[src/rtl/gnr_floyd_ctrl.sv]
// rtl/gnr_floyd_ctrl.sv - Floyd cycle-detection sweep sequencer for the GRN node array
// Optional attractor snapshot register: GNR_ATTR_STATE_EN
module gnr_floyd_ctrl #(
    parameter int NUM_NODES = 4,
    parameter int CNT_W     = 16,
    parameter int MAX_STEPS = 1000
) (
    input  logic                 clk,
    input  logic                 rst,
    input  logic                 start,
    output logic                 reset_nos,
    output logic [NUM_NODES-1:0] init_vec,
    output logic                 start_s0,
    output logic                 start_s1,
    input  logic [NUM_NODES-1:0] s0_vec,
    input  logic [NUM_NODES-1:0] s1_vec,
    output logic                 res_valid,
    input  logic                 res_ready,
    output logic [NUM_NODES-1:0] res_init,
    output logic [CNT_W-1:0]     res_steps,
    output logic [CNT_W-1:0]     res_period,
    output logic                 res_timeout,
    output logic [NUM_NODES-1:0] res_state,
    output logic                 busy,
    output logic                 done
);

    typedef enum logic [2:0] {
        S_IDLE,
        S_LOAD,
        S_RUN,
        S_PERIOD,
        S_DONE
    } state_t;

    localparam logic [CNT_W-1:0]     MAX_CNT   = CNT_W'(MAX_STEPS);
    localparam logic [NUM_NODES-1:0] LAST_INIT = '1;

    state_t                 state_q, state_d;
    logic [NUM_NODES-1:0]   cur_init_q, cur_init_d;
    logic [CNT_W-1:0]       steps_q, steps_d;
    logic [CNT_W-1:0]       per_q, per_d;
    logic                   timeout_q, timeout_d;
    logic [NUM_NODES-1:0]   attr_out;
    logic                   match;
    logic                   run_hit;

    assign match    = (s0_vec == s1_vec);
    // Right after LOAD tortoise and hare are trivially equal, so step 0 never counts as a meeting.
    assign run_hit  = (steps_q != '0) && match;
    assign init_vec = cur_init_q;
    assign busy     = (state_q != S_IDLE);

    always_comb begin
        state_d     = state_q;
        cur_init_d  = cur_init_q;
        steps_d     = steps_q;
        per_d       = per_q;
        timeout_d   = timeout_q;
        reset_nos   = 1'b0;
        start_s0    = 1'b0;
        start_s1    = 1'b0;
        res_valid   = 1'b0;
        res_init    = '0;
        res_steps   = '0;
        res_period  = '0;
        res_timeout = 1'b0;
        res_state   = '0;
        done        = 1'b0;
        case (state_q)
            S_IDLE: begin
                if (start) begin
                    state_d    = S_LOAD;
                    cur_init_d = '0;
                    timeout_d  = 1'b0;
                end
            end
            S_LOAD: begin
                reset_nos = 1'b1;
                steps_d   = '0;
                per_d     = '0;
                timeout_d = 1'b0;
                state_d   = S_RUN;
            end
            S_RUN: begin
                if (run_hit) begin
                    state_d = S_PERIOD;
                end else if (steps_q == MAX_CNT) begin
                    timeout_d = 1'b1;
                    state_d   = S_DONE;
                end else begin
                    start_s0 = 1'b1;
                    start_s1 = 1'b1;
                    steps_d  = steps_q + CNT_W'(1);
                end
            end
            S_PERIOD: begin
                // Tortoise stays frozen on an attractor state; only the hare walks the loop.
                if ((per_q != '0) && match) begin
                    state_d = S_DONE;
                end else if (per_q == MAX_CNT) begin
                    timeout_d = 1'b1;
                    state_d   = S_DONE;
                end else begin
                    start_s1 = 1'b1;
                    per_d    = per_q + CNT_W'(1);
                end
            end
            S_DONE: begin
                res_valid   = 1'b1;
                res_init    = cur_init_q;
                res_steps   = steps_q;
                res_period  = per_q;
                res_timeout = timeout_q;
                res_state   = attr_out;
                if (res_ready) begin
                    if (cur_init_q == LAST_INIT) begin
                        done    = 1'b1;
                        state_d = S_IDLE;
                    end else begin
                        cur_init_d = cur_init_q + NUM_NODES'(1);
                        timeout_d  = 1'b0;
                        state_d    = S_LOAD;
                    end
                end
            end
            default: state_d = S_IDLE;
        endcase
    end

    always_ff @(posedge clk) begin
        if (rst) begin
            state_q    <= S_IDLE;
            cur_init_q <= '0;
            steps_q    <= '0;
            per_q      <= '0;
            timeout_q  <= 1'b0;
        end else begin
            state_q    <= state_d;
            cur_init_q <= cur_init_d;
            steps_q    <= steps_d;
            per_q      <= per_d;
            timeout_q  <= timeout_d;
        end
    end

`ifdef GNR_ATTR_STATE_EN
    logic [NUM_NODES-1:0] attr_state_q, attr_state_d;

    // Cleared on every LOAD so a RUN timeout reports a zero snapshot.
    always_comb begin
        attr_state_d = attr_state_q;
        if (state_q == S_LOAD) begin
            attr_state_d = '0;
        end else if ((state_q == S_RUN) && run_hit) begin
            attr_state_d = s0_vec;
        end
    end

    always_ff @(posedge clk) begin
        if (rst) begin
            attr_state_q <= '0;
        end else begin
            attr_state_q <= attr_state_d;
        end
    end

    assign attr_out = attr_state_q;
`else
    assign attr_out = '0;
`endif

endmodule

[config.mk]
export PLATFORM = asap7
export DESIGN_NAME = gnr_floyd_ctrl
export DESIGN_NICKNAME = d
export VERILOG_FILES = /design/src/rtl/gnr_floyd_ctrl.sv
export SDC_FILE = /design/constraint.sdc
export NUM_CORES = 1
export LEC_CHECK = 0
export ABC_AREA = 1
export CAP_MARGIN = 15
export CORE_MARGIN = 1.5
export CORE_UTILIZATION = 59
export CORNER = TC
export CTS_BUF_LIST = BUFx4_ASAP7_75t_R BUFx8_ASAP7_75t_R
export CTS_CLUSTER_DIAMETER = 8
export DETAILED_ROUTE_END_ITERATION = 6
export DONT_BUFFER_PORTS = 1
export GPL_TIMING_DRIVEN = 0
export HOLD_SLACK_MARGIN = 6.0
export PLACE_DENSITY = 0.8
export SYNTH_ARGS = -nofsm -noshare
export SYNTH_HDL_FRONTEND = slang
export SYNTH_SLANG_ARGS = --single-unit
[constraint.sdc]
# times in ps, capacitances in fF
create_clock -name clk -period 270 [get_ports clk]
set_clock_uncertainty 5 [all_clocks]
set_input_delay 54 -clock clk [delete_from_list [all_inputs] [get_ports clk]]
set_output_delay 54 -clock clk [all_outputs]
set_load 0.5 [all_outputs]
## After elaboration in Yosys (flattened, before gate mapping)

Index checks and enable logic that the tools add are counted.

- Muxes and demuxes: 41
- Reduce and logical (&&, ||, !) cells: 15
- Equal/unequal tests: 19
- Add/subtract/negate cells: 3

Operators by type and width:

| cell | count |
|---|---|
| 16-bit two-way mux | 6 |
| 16-bit case mux with 2 select lines | 2 |
| 16-bit by 1-bit adder with 16-bit output (second input constant) | 2 |
| 16-bit by 10-bit equality test with 1-bit output (second input constant) | 2 |
| 16-bit nonzero test | 2 |
| 1-bit two-way mux | 19 |
| 3-bit two-way mux | 6 |
| 2-bit inequality test (second input constant) | 9 |
| 4-bit two-way mux | 4 |
| 3-bit case mux with 5 select lines | 1 |
| 4-bit case mux with 2 select lines | 1 |
| 4-bit AND reduction | 2 |
| 8-bit AND reduction | 1 |
| 3-bit by 2-bit equality test with 1-bit output (second input constant) | 2 |
| 3-bit inequality test (second input constant) | 2 |
| 3-bit AND reduction | 2 |
| 2-bit nonzero test | 3 |
| 1-bit case mux with 5 select lines | 1 |
| 5-bit nonzero test | 1 |
| 4-bit by 1-bit adder with 4-bit output (second input constant) | 1 |
| 4-bit equality test | 1 |
| 4-bit equality test (second input constant) | 1 |
| 3-bit by 1-bit equality test with 1-bit output (second input constant) | 1 |
| 3-bit equality test (second input constant) | 1 |
| other kinds (4) | 5 |

- Logic and storage cells: 83
- Output and inout bits: 51
- Bits in registers: 40

## Logic depth before layout (Yosys ltp)

Gate-level depths: netlist of the first run.

- Depth after elaboration: 4
- Mapped depth: 12
- Mapped depth without buffers: 10

## Worst setup path before layout of the first run

No wires, ideal clock.

- Path type: flip-flop to flip-flop
- Start: register per_q[0]
- End: register per_q[10]
- Setup time: 21.5 ps
- Arrival: 269.7 ps
- Stages on the path, launching flop included: 11
- Setup slack: -26.2 ps
- Path buffers: 1
- Data required time: 243.5 ps
- Cells stage by stage: DFFHQNx1 NAND2x2 NOR2x1 NAND2x1 NOR2x1 NOR2x1 NOR2x2 NOR2x2 BUFx6f NAND2x1 AOI21x1

- Longest elaborated chain between the ends: 4
- Elaborated cells between the ends (all ways): 10
- Those cells by class: 1 x add/sub; 3 x eq/ne; 3 x mux; 3 x reduce/logical

Ends and longest elaborated chain:

| what | RTL line | source |
|---|---|---|
| from (decl) | 42 | `logic [CNT_W-1:0] per_q, per_d;` |
| from (signal assigned) | 142 | `per_q <= per_d;` |
| 16-bit by 1-bit adder with 16-bit output or 16-bit nonzero test (tied branches) | 106, 99 |  |
| 16-bit two-way mux or 1-bit logical AND (tied branches) | 101, 99 |  |
| 16-bit two-way mux or 2-bit inequality test (tied branches) | - |  |
| 16-bit case mux with 2 select lines or 3-bit AND reduction (tied branches) | - |  |

Several ways; a longest one is shown, not always the timed one. The select of a mux whose other input is x is not followed.
A chain may end at the register's enable or synchronous reset.

## Worst setup path after layout of the first run

- Start: register steps_q[8]
- End: output port start_s1

- Longest elaborated chain between the ends: 4
- Elaborated cells between the ends (all ways): 6
- Those cells by class: 1 x eq/ne; 3 x mux; 2 x reduce/logical

Ends and longest elaborated chain:

| what | RTL line | source |
|---|---|---|
| from (decl) | 41 | `logic [CNT_W-1:0] steps_q, steps_d;` |
| from (signal assigned) | 141 | `steps_q <= steps_d;` |
| 16-bit by 10-bit equality test with 1-bit output or 16-bit nonzero test (tied branches) | 88, 50 |  |
| 1-bit two-way mux or 1-bit logical AND (tied branches) | 88, 50 |  |
| 1-bit two-way mux * | 86 | `if (run_hit) begin` |
| 1-bit case mux with 2 select lines * | 70 | `case (state_q)` |
| to (decl) | 14 | `output logic start_s1,` |

Every way passes the cells marked *; elsewhere a longest branch is shown, timed or not.

==> results.sh, run 1 <==
export IMPL_register_area_sq_um=11.7
export IMPL_ctsRootBufferMaster="BUFx4"
export IMPL_cts_tree="built"
export IMPL_vias=3980
export IMPL_grt_start_max_net_pins=13
export IMPL_leakage_uw=0.0764
export IMPL_worst_path_stages=9
export IMPL_worst_pin_slew_ps=73.1
export IMPL_finalWorstSetupSlack_ps=-57.0
export IMPL_netlist_area_sq_um=49.7
export IMPL_avgViaCountPerCell=6.64
export IMPL_drc_errors=0
export IMPL_critical_path_slowest_cell="DFFHQNx1"
export IMPL_rrSetupSlack_ps=-52
export IMPL_grt_pass1_vias=3886
export IMPL_die_w_um=12.2
export IMPL_tns_ps=-2321
export IMPL_ys_flop_type="DFFHQNx1"
export IMPL_syn_avg_cell_area_sq_um=0.111
export IMPL_crit_type="register to output pin"
export IMPL_multiInputGateArea_sq_um=37.9
export IMPL_core_sq_um=81.3
export IMPL_diodes=0
export IMPL_track_usage_pct=9.47
export IMPL_rsz0062_at_grt="true"
export IMPL_synth_warnings=1
export IMPL_route_m4_wl_um=121
export IMPL_fillCellCount=334
export IMPL_synth_seq_cells=40
export IMPL_end_kind="output pin"
export IMPL_clock_sinks=40
export IMPL_final_hold_viol_count=0
export IMPL_routed_wirelength_um=1210
export IMPL_dr_wl_m3_um=644
export IMPL_cpMostUsedCell="NOR2x2"
export IMPL_critical_path_arrival_ps=268
export IMPL_yosys_top_cells_area="DFFHQNx1 (23%), NAND2x1 (13%), NOR2x1 (11%)"
export IMPL_slowest_delay_ps=57
export IMPL_setup_viol_count_final=80
export IMPL_r2r_cells=13
export IMPL_finalCriticalPeriod_ps=327
export IMPL_crit_fanout=4
export IMPL_globalplace_congestion=0.563
export IMPL_worstPathCellList="BUFx6f -> NAND2x2 -> NOR2x1 -> NAND2x1 -> NOR2x2 -> NOR2x2 -> NOR2x2 -> NOR2x2 -> INVx2"
export IMPL_drtPass1Iterations=2
export IMPL_synth_seq_area_share_pct=23.5
export IMPL_powerDensity_mw_per_mm2=15500
export IMPL_fin_nets=544
export IMPL_violations="setup timing"
export IMPL_status="finished, violations left"
export IMPL_overflow=0
export IMPL_clkLatencyLatePin_ps=58
export IMPL_area_growth_pct=34.3
export IMPL_hpwlAfterDp_um=764
export IMPL_ios=63
export IMPL_hp_class="input pin to register"
export IMPL_syn_inst=446
export IMPL_utilization_pct=82.0
export IMPL_cap_violations=0
export IMPL_drt_iter0_markers=69
export IMPL_synthArstFlopShare_pct=0
export IMPL_grt_pass1_wl_um=1850
export IMPL_critPathBufInv=2
export IMPL_clk_pin_slew_ps=25
export IMPL_hold_buffers=0
export IMPL_min_path_cells=3
export IMPL_io_buffers=0
export IMPL_die_h_um=12.2
export IMPL_whs_ps=17.7
export IMPL_detail_route_antenna_nets=0
export IMPL_ys_types=29
export IMPL_critical_path_required_ps=211
export IMPL_wl_m2_um=408
export IMPL_max_freq_mhz=3060
export IMPL_synth_most_common_cell="NAND2x1"
export IMPL_die_area_sq_um=148
export IMPL_layout_drive_gt1_share_pct=46.2
export IMPL_rows=33
export IMPL_clockBufferDepth=2
export IMPL_slew_limit_headroom_pct=77.1
export IMPL_synth_top_area_share_pct=23.5
export IMPL_start_kind="register"
export IMPL_synth_top_area_cell="DFFHQNx1"
export IMPL_htree_levels=2
export IMPL_cts_buffers=5
export IMPL_drv_slew=0
export IMPL_cpLargestDelayFamily="simple AND/OR/NAND/NOR gates"
export IMPL_start_util_pct=61.1
export IMPL_ys_top_cells_by_count="NAND2x1 (71), NOR2x1 (60), INVx1 (52)"
export IMPL_min_period_over_period_pct=121
export IMPL_wire_per_inst_um=2.02
export IMPL_peakVddDrop_mv=5.70
[through the flow]
step	cell area, sq um	power [uW]	worst slack (ps)	cells
after floorplan	50.3	585	-23.8	449
after global placement	52.2	627	-49.2	515
after detailed placement	52.2	630	-49.7	515
after CTS	64.1	979	-52.1	589
after global routing	66.7	1060	-66.4	599
final	66.7	1030	-57.0	599
[power breakdown]
| group | total, uW | internal, uW | switching (uW) |
|---|---|---|---|
| clock network | 124 | 59.9 | 64.2 |
| logic | 696 | 313 | 383 |
| registers | 213 | 201 | 11.9 |
[worst reg2reg max path, delay by kind of cell (launching register included)]
kind	cells	stage delay [ps]
AOI/OAI and AO/OA	2	41
and+or+nand+nor	6	96
buffers and inverters	5	112
DFF	1	57
[state kept, by name, indices dropped and copies added (netlist names)]
name and cells:
init_vec 4, per_q 16, state_q 3, steps_q 16, timeout_q 1
[placed cells by master, fill, tap and decap left out, types with 2 or more instances in the layout]
cell type  count
OR4x1          2
DFFHQNx1      36
INVx3          5
BUFx12f        8
XOR2x2         9
AOI21x1       43
NAND3x1        9
NOR3x1         3
AO21x1        18
BUFx6f        25
NOR2x1        49
AOI211x1       3
BUFx8          2
BUFx4          5
BUFx2          9
AND2x2         9
NAND2x1       41
AND3x1        15
BUFx3         55
INVx1         44
OR3x1          9
INVx2          6
AND2x4        35
DFFHQNx2       4
NAND2x2       36
TIELOx1        4
NOR2x2        19
OA21x2        14
OAI21x1       10
[layout make-up]
type	count	area share [%]
Timing Repair Buffer	77	12.5
Sequential cell	40	17.6
Buffer	20	4.26
Inverter	56	4.20
Clock buffer	7	1.29
Tie cell	4	0.262
Multi-Input combinational cell	328	56.9
Tap cell	66	2.89
Clock inverter	1	0.109
[repair_timing]
item                                    4_1_cts  5_1_grt
setup buffers                                58       17
gates cloned                                  8        0
pin swaps                                    20       49
endpoints found under the setup margin       77       81
resized for setup                           106       39
[layer usage]
layer	share of wire, %	vias up	GRT usage [%]
M1	-	1561	-
M2	34	2142	19.1
M3	53	239	21.2
M4	10	38	3.11
M5	3.1	0	2.08
M6	0	0	0
M7	0	-	0
[logic make-up (layout without fill, tap and decap cells)]
logic type / Yosys count / count (layout) / synth area share, %
buffers and inverters: 78 / 161 / 9.69
and+or+nand+nor: 229 / 230 / 44.0
xor gates and xnor gates: 10 / 10 / 3.23
AOI/OAI and AO/OA: 88 / 88 / 19.5
DFF: 40 / 40 / 23.5
other: 1 / 4 / 0.0881
[worst paths after layout]
kind,from,endpoint
max,steps_q[8],start_s1
min,res_ready,state_q[2]
max reg2reg,steps_q[8],steps_q[2]
min reg2reg,timeout_q,timeout_q
No activity file was read; power rests on OpenSTA's default activity.
==> run 2, diff against run 1 <==
Settings changed: CORE_MARGIN 1.5 to 2, HOLD_SLACK_MARGIN 6.0 to 5.0, SKIP_CTS_REPAIR_TIMING set to 1.
==> results.sh, run 2 (synthesized netlist as in run 1, its figures left out) <==
export IMPL_max_freq_mhz=3020
export IMPL_rsz0062_at_grt="true"
export IMPL_grt_pass1_vias=3327
export IMPL_avgViaCountPerCell=6.57
export IMPL_diodes=0
export IMPL_drc_errors=0
export IMPL_die_w_um=13.2
export IMPL_whs_ps=17.7
export IMPL_cap_violations=0
export IMPL_ctsRootBufferMaster="BUFx4"
export IMPL_critical_path_arrival_ps=273
export IMPL_clk_pin_slew_ps=26
export IMPL_overflow=0
export IMPL_clock_sinks=40
export IMPL_ios=63
export IMPL_routed_wirelength_um=1150
export IMPL_die_area_sq_um=174
export IMPL_rows=33
export IMPL_end_kind="output pin"
export IMPL_peakVddDrop_mv=7.73
export IMPL_wire_per_inst_um=1.94
export IMPL_register_area_sq_um=11.7
export IMPL_clkLatencyLatePin_ps=57
export IMPL_io_buffers=0
export IMPL_htree_levels=2
export IMPL_grt_start_max_net_pins=13
export IMPL_finalWorstSetupSlack_ps=-61.6
export IMPL_core_sq_um=80.8
export IMPL_cpMostUsedCell="NOR2x2"
export IMPL_powerDensity_mw_per_mm2=15500
export IMPL_hpwlAfterDp_um=791
export IMPL_min_period_over_period_pct=123
export IMPL_grt_pass1_wl_um=1590
export IMPL_area_growth_pct=26.7
export IMPL_crit_fanout=5
export IMPL_status="finished, violations left"
export IMPL_fin_nets=537
export IMPL_cts_buffers=5
export IMPL_drv_slew=0
export IMPL_cts_tree="built"
export IMPL_worstPathCellList="NAND2x2 -> NOR2x1 -> NAND2x1 -> NOR2x2 -> NOR2x2 -> NOR2x2 -> NOR2x2 -> INVx1"
export IMPL_setup_viol_count_final=75
export IMPL_dp_cells=515
export IMPL_globalplace_congestion=0.552
export IMPL_clockBufferDepth=2
export IMPL_stdcell_count=592
export IMPL_start_util_pct=61.5
export IMPL_place_area_sq_um=52.2
export IMPL_fillCellCount=372
export IMPL_track_usage_pct=6.85
export IMPL_multiInputGateArea_sq_um=35.9
export IMPL_slew_limit_headroom_pct=75.9
export IMPL_violations="setup timing"
export IMPL_critical_path_required_ps=211
export IMPL_detail_route_antenna_nets=0
export IMPL_start_kind="register"
export IMPL_layout_common_cells="NOR2x1 (57), BUFx3 (57), NAND2x1 (55), INVx1 (45), AOI21x1 (43)"
export IMPL_critical_path_slowest_cell="DFFHQNx2"
export IMPL_leakage_uw=0.0690
export IMPL_vias=3892
export IMPL_layout_drive_gt1_share_pct=41.1
export IMPL_die_h_um=13.2
export IMPL_fin_area_sq_um=62.9
export IMPL_drtPass1Iterations=6
export IMPL_drt_iter0_markers=51
export IMPL_finalCriticalPeriod_ps=332
export IMPL_crit_type="register to output pin"
export IMPL_slowest_delay_ps=77
export IMPL_final_hold_viol_count=0
export IMPL_worst_pin_slew_ps=77.2
export IMPL_hp_class="input pin to register"
-- run 2: cell count changes in the layout (fill, tap and decap cells not counted), moves of 2 or more --
cell	delta
NAND2x1	+14
BUFx12f	-4
NAND2x2	-14
AND2x2	+8
BUFx3	+2
NOR2x2	-8
AND2x4	-8
NOR2x1	+8
BUFx6f	-6
INVx3	-2
-- run 2: per-stage QoR --
stage / power, uW / TNS [ps] / utilization (%) / worst slack (ps)
4_1_cts: 745 / -3079 / 65.7 / -106
6_report: 975 / -2546 / 77.9 / -61.6
3_5_place_dp: 630 / -1213 / 64.6 / -48.3
5_1_grt: 1000 / -3140 / 77.9 / -71.7
3_3_place_gp: 627 / -1117 / 64.6 / -49.6
2_1_floorplan: 585 / -433 / - / -23.8
-- run 2: worst paths after layout --
path / depth (start not counted) / start / to / slack [ps]
worst min-delay path: 3 / res_ready / state_q[2] / 18
worst min register to register: 3 / timeout_q / timeout_q / 60
worst max register to register: 10 / state_q[1] / per_q[13] / -52
worst max-delay path: 8 / steps_q[4] / start_s1 / -62
-- run 2: report_power, final --
part	leakage, uW	internal (uW)	switching [uW]	total, uW
logic	0.0588	290	347	637
clock network	0.00115	59.8	61.3	121
registers	0.00904	201	15.7	217
total	0.0690	551	424	975
-- run 2: critical path: cells and delay by family (launching register included) --
kind	cells	cell delay, ps
buffers and inverters	1	9
and+or+nand+nor	7	128
DFF	1	77
-- run 2: final cells by class --
cell class              count  share of cell area, %
flip-flops and latches     40                   18.6
clock buffers               7                   1.37
well taps                  66                   3.06
multi-input cells         328                   57.1
inverters                  56                   4.29
repair buffers             69                   11.1
plain buffers              21                   4.08
tie cells                   4                  0.278
clock inverters             1                  0.116
-- run 2: metal layers --
layer  part of all wire [%]  routed length (um)  up-vias  GRT usage, %
M7                        0                   0        -             0
M6                        0                   0        0             0
M5                      3.5                  40        0          1.96
M4                       10                 119       47          2.92
M3                       52                 594      217          14.3
M2                       34                 396     2080          13.9
M1                        -                   -     1548             -
==> run 3, diff against run 2 <==
Settings changed: GPL_TIMING_DRIVEN 0 to not set, SKIP_LAST_GASP set to 1.
==> results.sh, run 3 (synthesized netlist as in run 1, its figures left out) <==
export IMPL_hp_class="input pin to register"
export IMPL_start_kind="register"
export IMPL_grt_pass1_wl_um=1660
export IMPL_cap_violations=0
export IMPL_die_h_um=13.2
export IMPL_grt_start_max_net_pins=32
export IMPL_ios=63
export IMPL_clock_sinks=40
export IMPL_utilization_pct=77.7
export IMPL_ctsRootBufferMaster="BUFx4"
export IMPL_rows=33
export IMPL_core_sq_um=80.8
export IMPL_register_area_sq_um=11.7
export IMPL_avgViaCountPerCell=6.51
export IMPL_tns_ps=-2617
export IMPL_overflow=0
export IMPL_critical_path_required_ps=211
export IMPL_clkLatencyLatePin_ps=58
export IMPL_cts_tree="built"
export IMPL_drtPass1Iterations=3
export IMPL_max_freq_mhz=3030
export IMPL_area_growth_pct=26.5
export IMPL_rsz0062_at_grt="true"
export IMPL_io_buffers=0
export IMPL_grt_pass1_vias=3547
export IMPL_start_util_pct=61.5
export IMPL_die_w_um=13.2
export IMPL_crit_type="register to output pin"
export IMPL_clk_pin_slew_ps=25
export IMPL_detail_route_antenna_nets=0
export IMPL_violations="setup timing"
export IMPL_final_common_cell="BUFx3"
export IMPL_route_m4_wl_um=124
export IMPL_critical_path_arrival_ps=271
export IMPL_total_power_uw=887
export IMPL_htree_levels=2
export IMPL_fin_nets=542
export IMPL_die_area_sq_um=174
export IMPL_fin_area_sq_um=62.8
export IMPL_diodes=0
export IMPL_peakVddDrop_mv=4.41
export IMPL_final_hold_viol_count=0
export IMPL_setup_viol_count_final=80
export IMPL_fillCellCount=352
export IMPL_layout_drive_gt1_share_pct=39.9
export IMPL_drc_errors=0
export IMPL_drv_slew=0
export IMPL_vias=3885
export IMPL_globalplace_congestion=0.564
export IMPL_wl_m2_um=377
export IMPL_cpMostUsedCell="NOR2x1"
export IMPL_multiInputGateArea_sq_um=35.9
export IMPL_leakage_uw=0.0693
export IMPL_status="finished, violations left"
export IMPL_critical_path_slowest_cell="DFFHQNx1"
export IMPL_finalWorstSetupSlack_ps=-60.1
export IMPL_dr_wl_m3_um=604
export IMPL_end_kind="output pin"
export IMPL_hpwlAfterDp_um=828
export IMPL_worstPathCellList="NAND2x1 -> NOR2x1 -> NAND2x1 -> NOR2x1 -> NOR2x1 -> NOR2x2 -> BUFx6f -> NOR2x2 -> INVx2"
export IMPL_track_usage_pct=7.09
export IMPL_min_period_over_period_pct=122
export IMPL_crit_fanout=4
export IMPL_worst_pin_slew_ps=186
export IMPL_slowest_delay_ps=67
export IMPL_layout_common_cells="BUFx3 (72), NAND2x1 (64), NOR2x1 (53), INVx1 (49), AOI21x1 (43)"
export IMPL_clockBufferDepth=2
export IMPL_slew_limit_headroom_pct=41.8
export IMPL_wire_per_inst_um=1.91
export IMPL_powerDensity_mw_per_mm2=14100
export IMPL_routed_wirelength_um=1140
export IMPL_finalCriticalPeriod_ps=330
export IMPL_place_area_sq_um=56.0
export IMPL_cts_buffers=5
export IMPL_drt_iter0_markers=33
==> run 3: final cells by class <==
cell class	count	area share, %
inverters	56	4.29
flip-flops and latches	40	18.6
clock buffers	8	1.42
tie cells	4	0.278
well taps	66	3.06
multi-input cells	328	57.2
repair inverters	1	0.0928
repair buffers	94	15.1
==> run 3: power breakdown <==
| group | switching (uW) | total (uW) | leakage [uW] | internal [uW] |
|---|---|---|---|---|
| registers | 12.9 | 214 | 0.00888 | 201 |
| clock network | 59.9 | 119 | 0.00107 | 58.9 |
| logic | 324 | 554 | 0.0593 | 230 |
==> run 3: final timing paths <==
path | from | slack [ps] | to | cells past startpoint
setup / recovery | per_q[7] | -60 | start_s1 | 9
hold / removal | res_ready | 15 | state_q[2] | 3
hold reg to reg | timeout_q | 59 | timeout_q | 3
setup reg to reg | state_q[1] | -28 | init_vec[3] | 10
==> run 3: through the flow <==
step / worst slack (ps) / hold slack [ps] / instances
3_5_place_dp: -8.78 / 48.3 / 560
4_1_cts: -74.1 / -15.9 / 568
6_report: -60.1 / 14.8 / 597
3_3_place_gp: -5.74 / 48.7 / 560
2_1_floorplan: -23.8 / 54.3 / 449
5_1_grt: -73.0 / 14.9 / 597
==> run 3: critical path: cells and delay by family, from the launching register on <==
kind	cells	cell delay [ps]
flip-flops	1	67
AND/OR/NAND/NOR	7	116
buffers and inverters	2	28
==> run 3: metal layers <==
layer	track usage, %	part of all wire [%]	vias to the layer above
M7	0	0	-
M5	1.80	2.8	0
M2	14.0	33	2067
M4	2.79	11	41
M1	-	-	1557
M6	0	0	0
M3	15.5	53	220
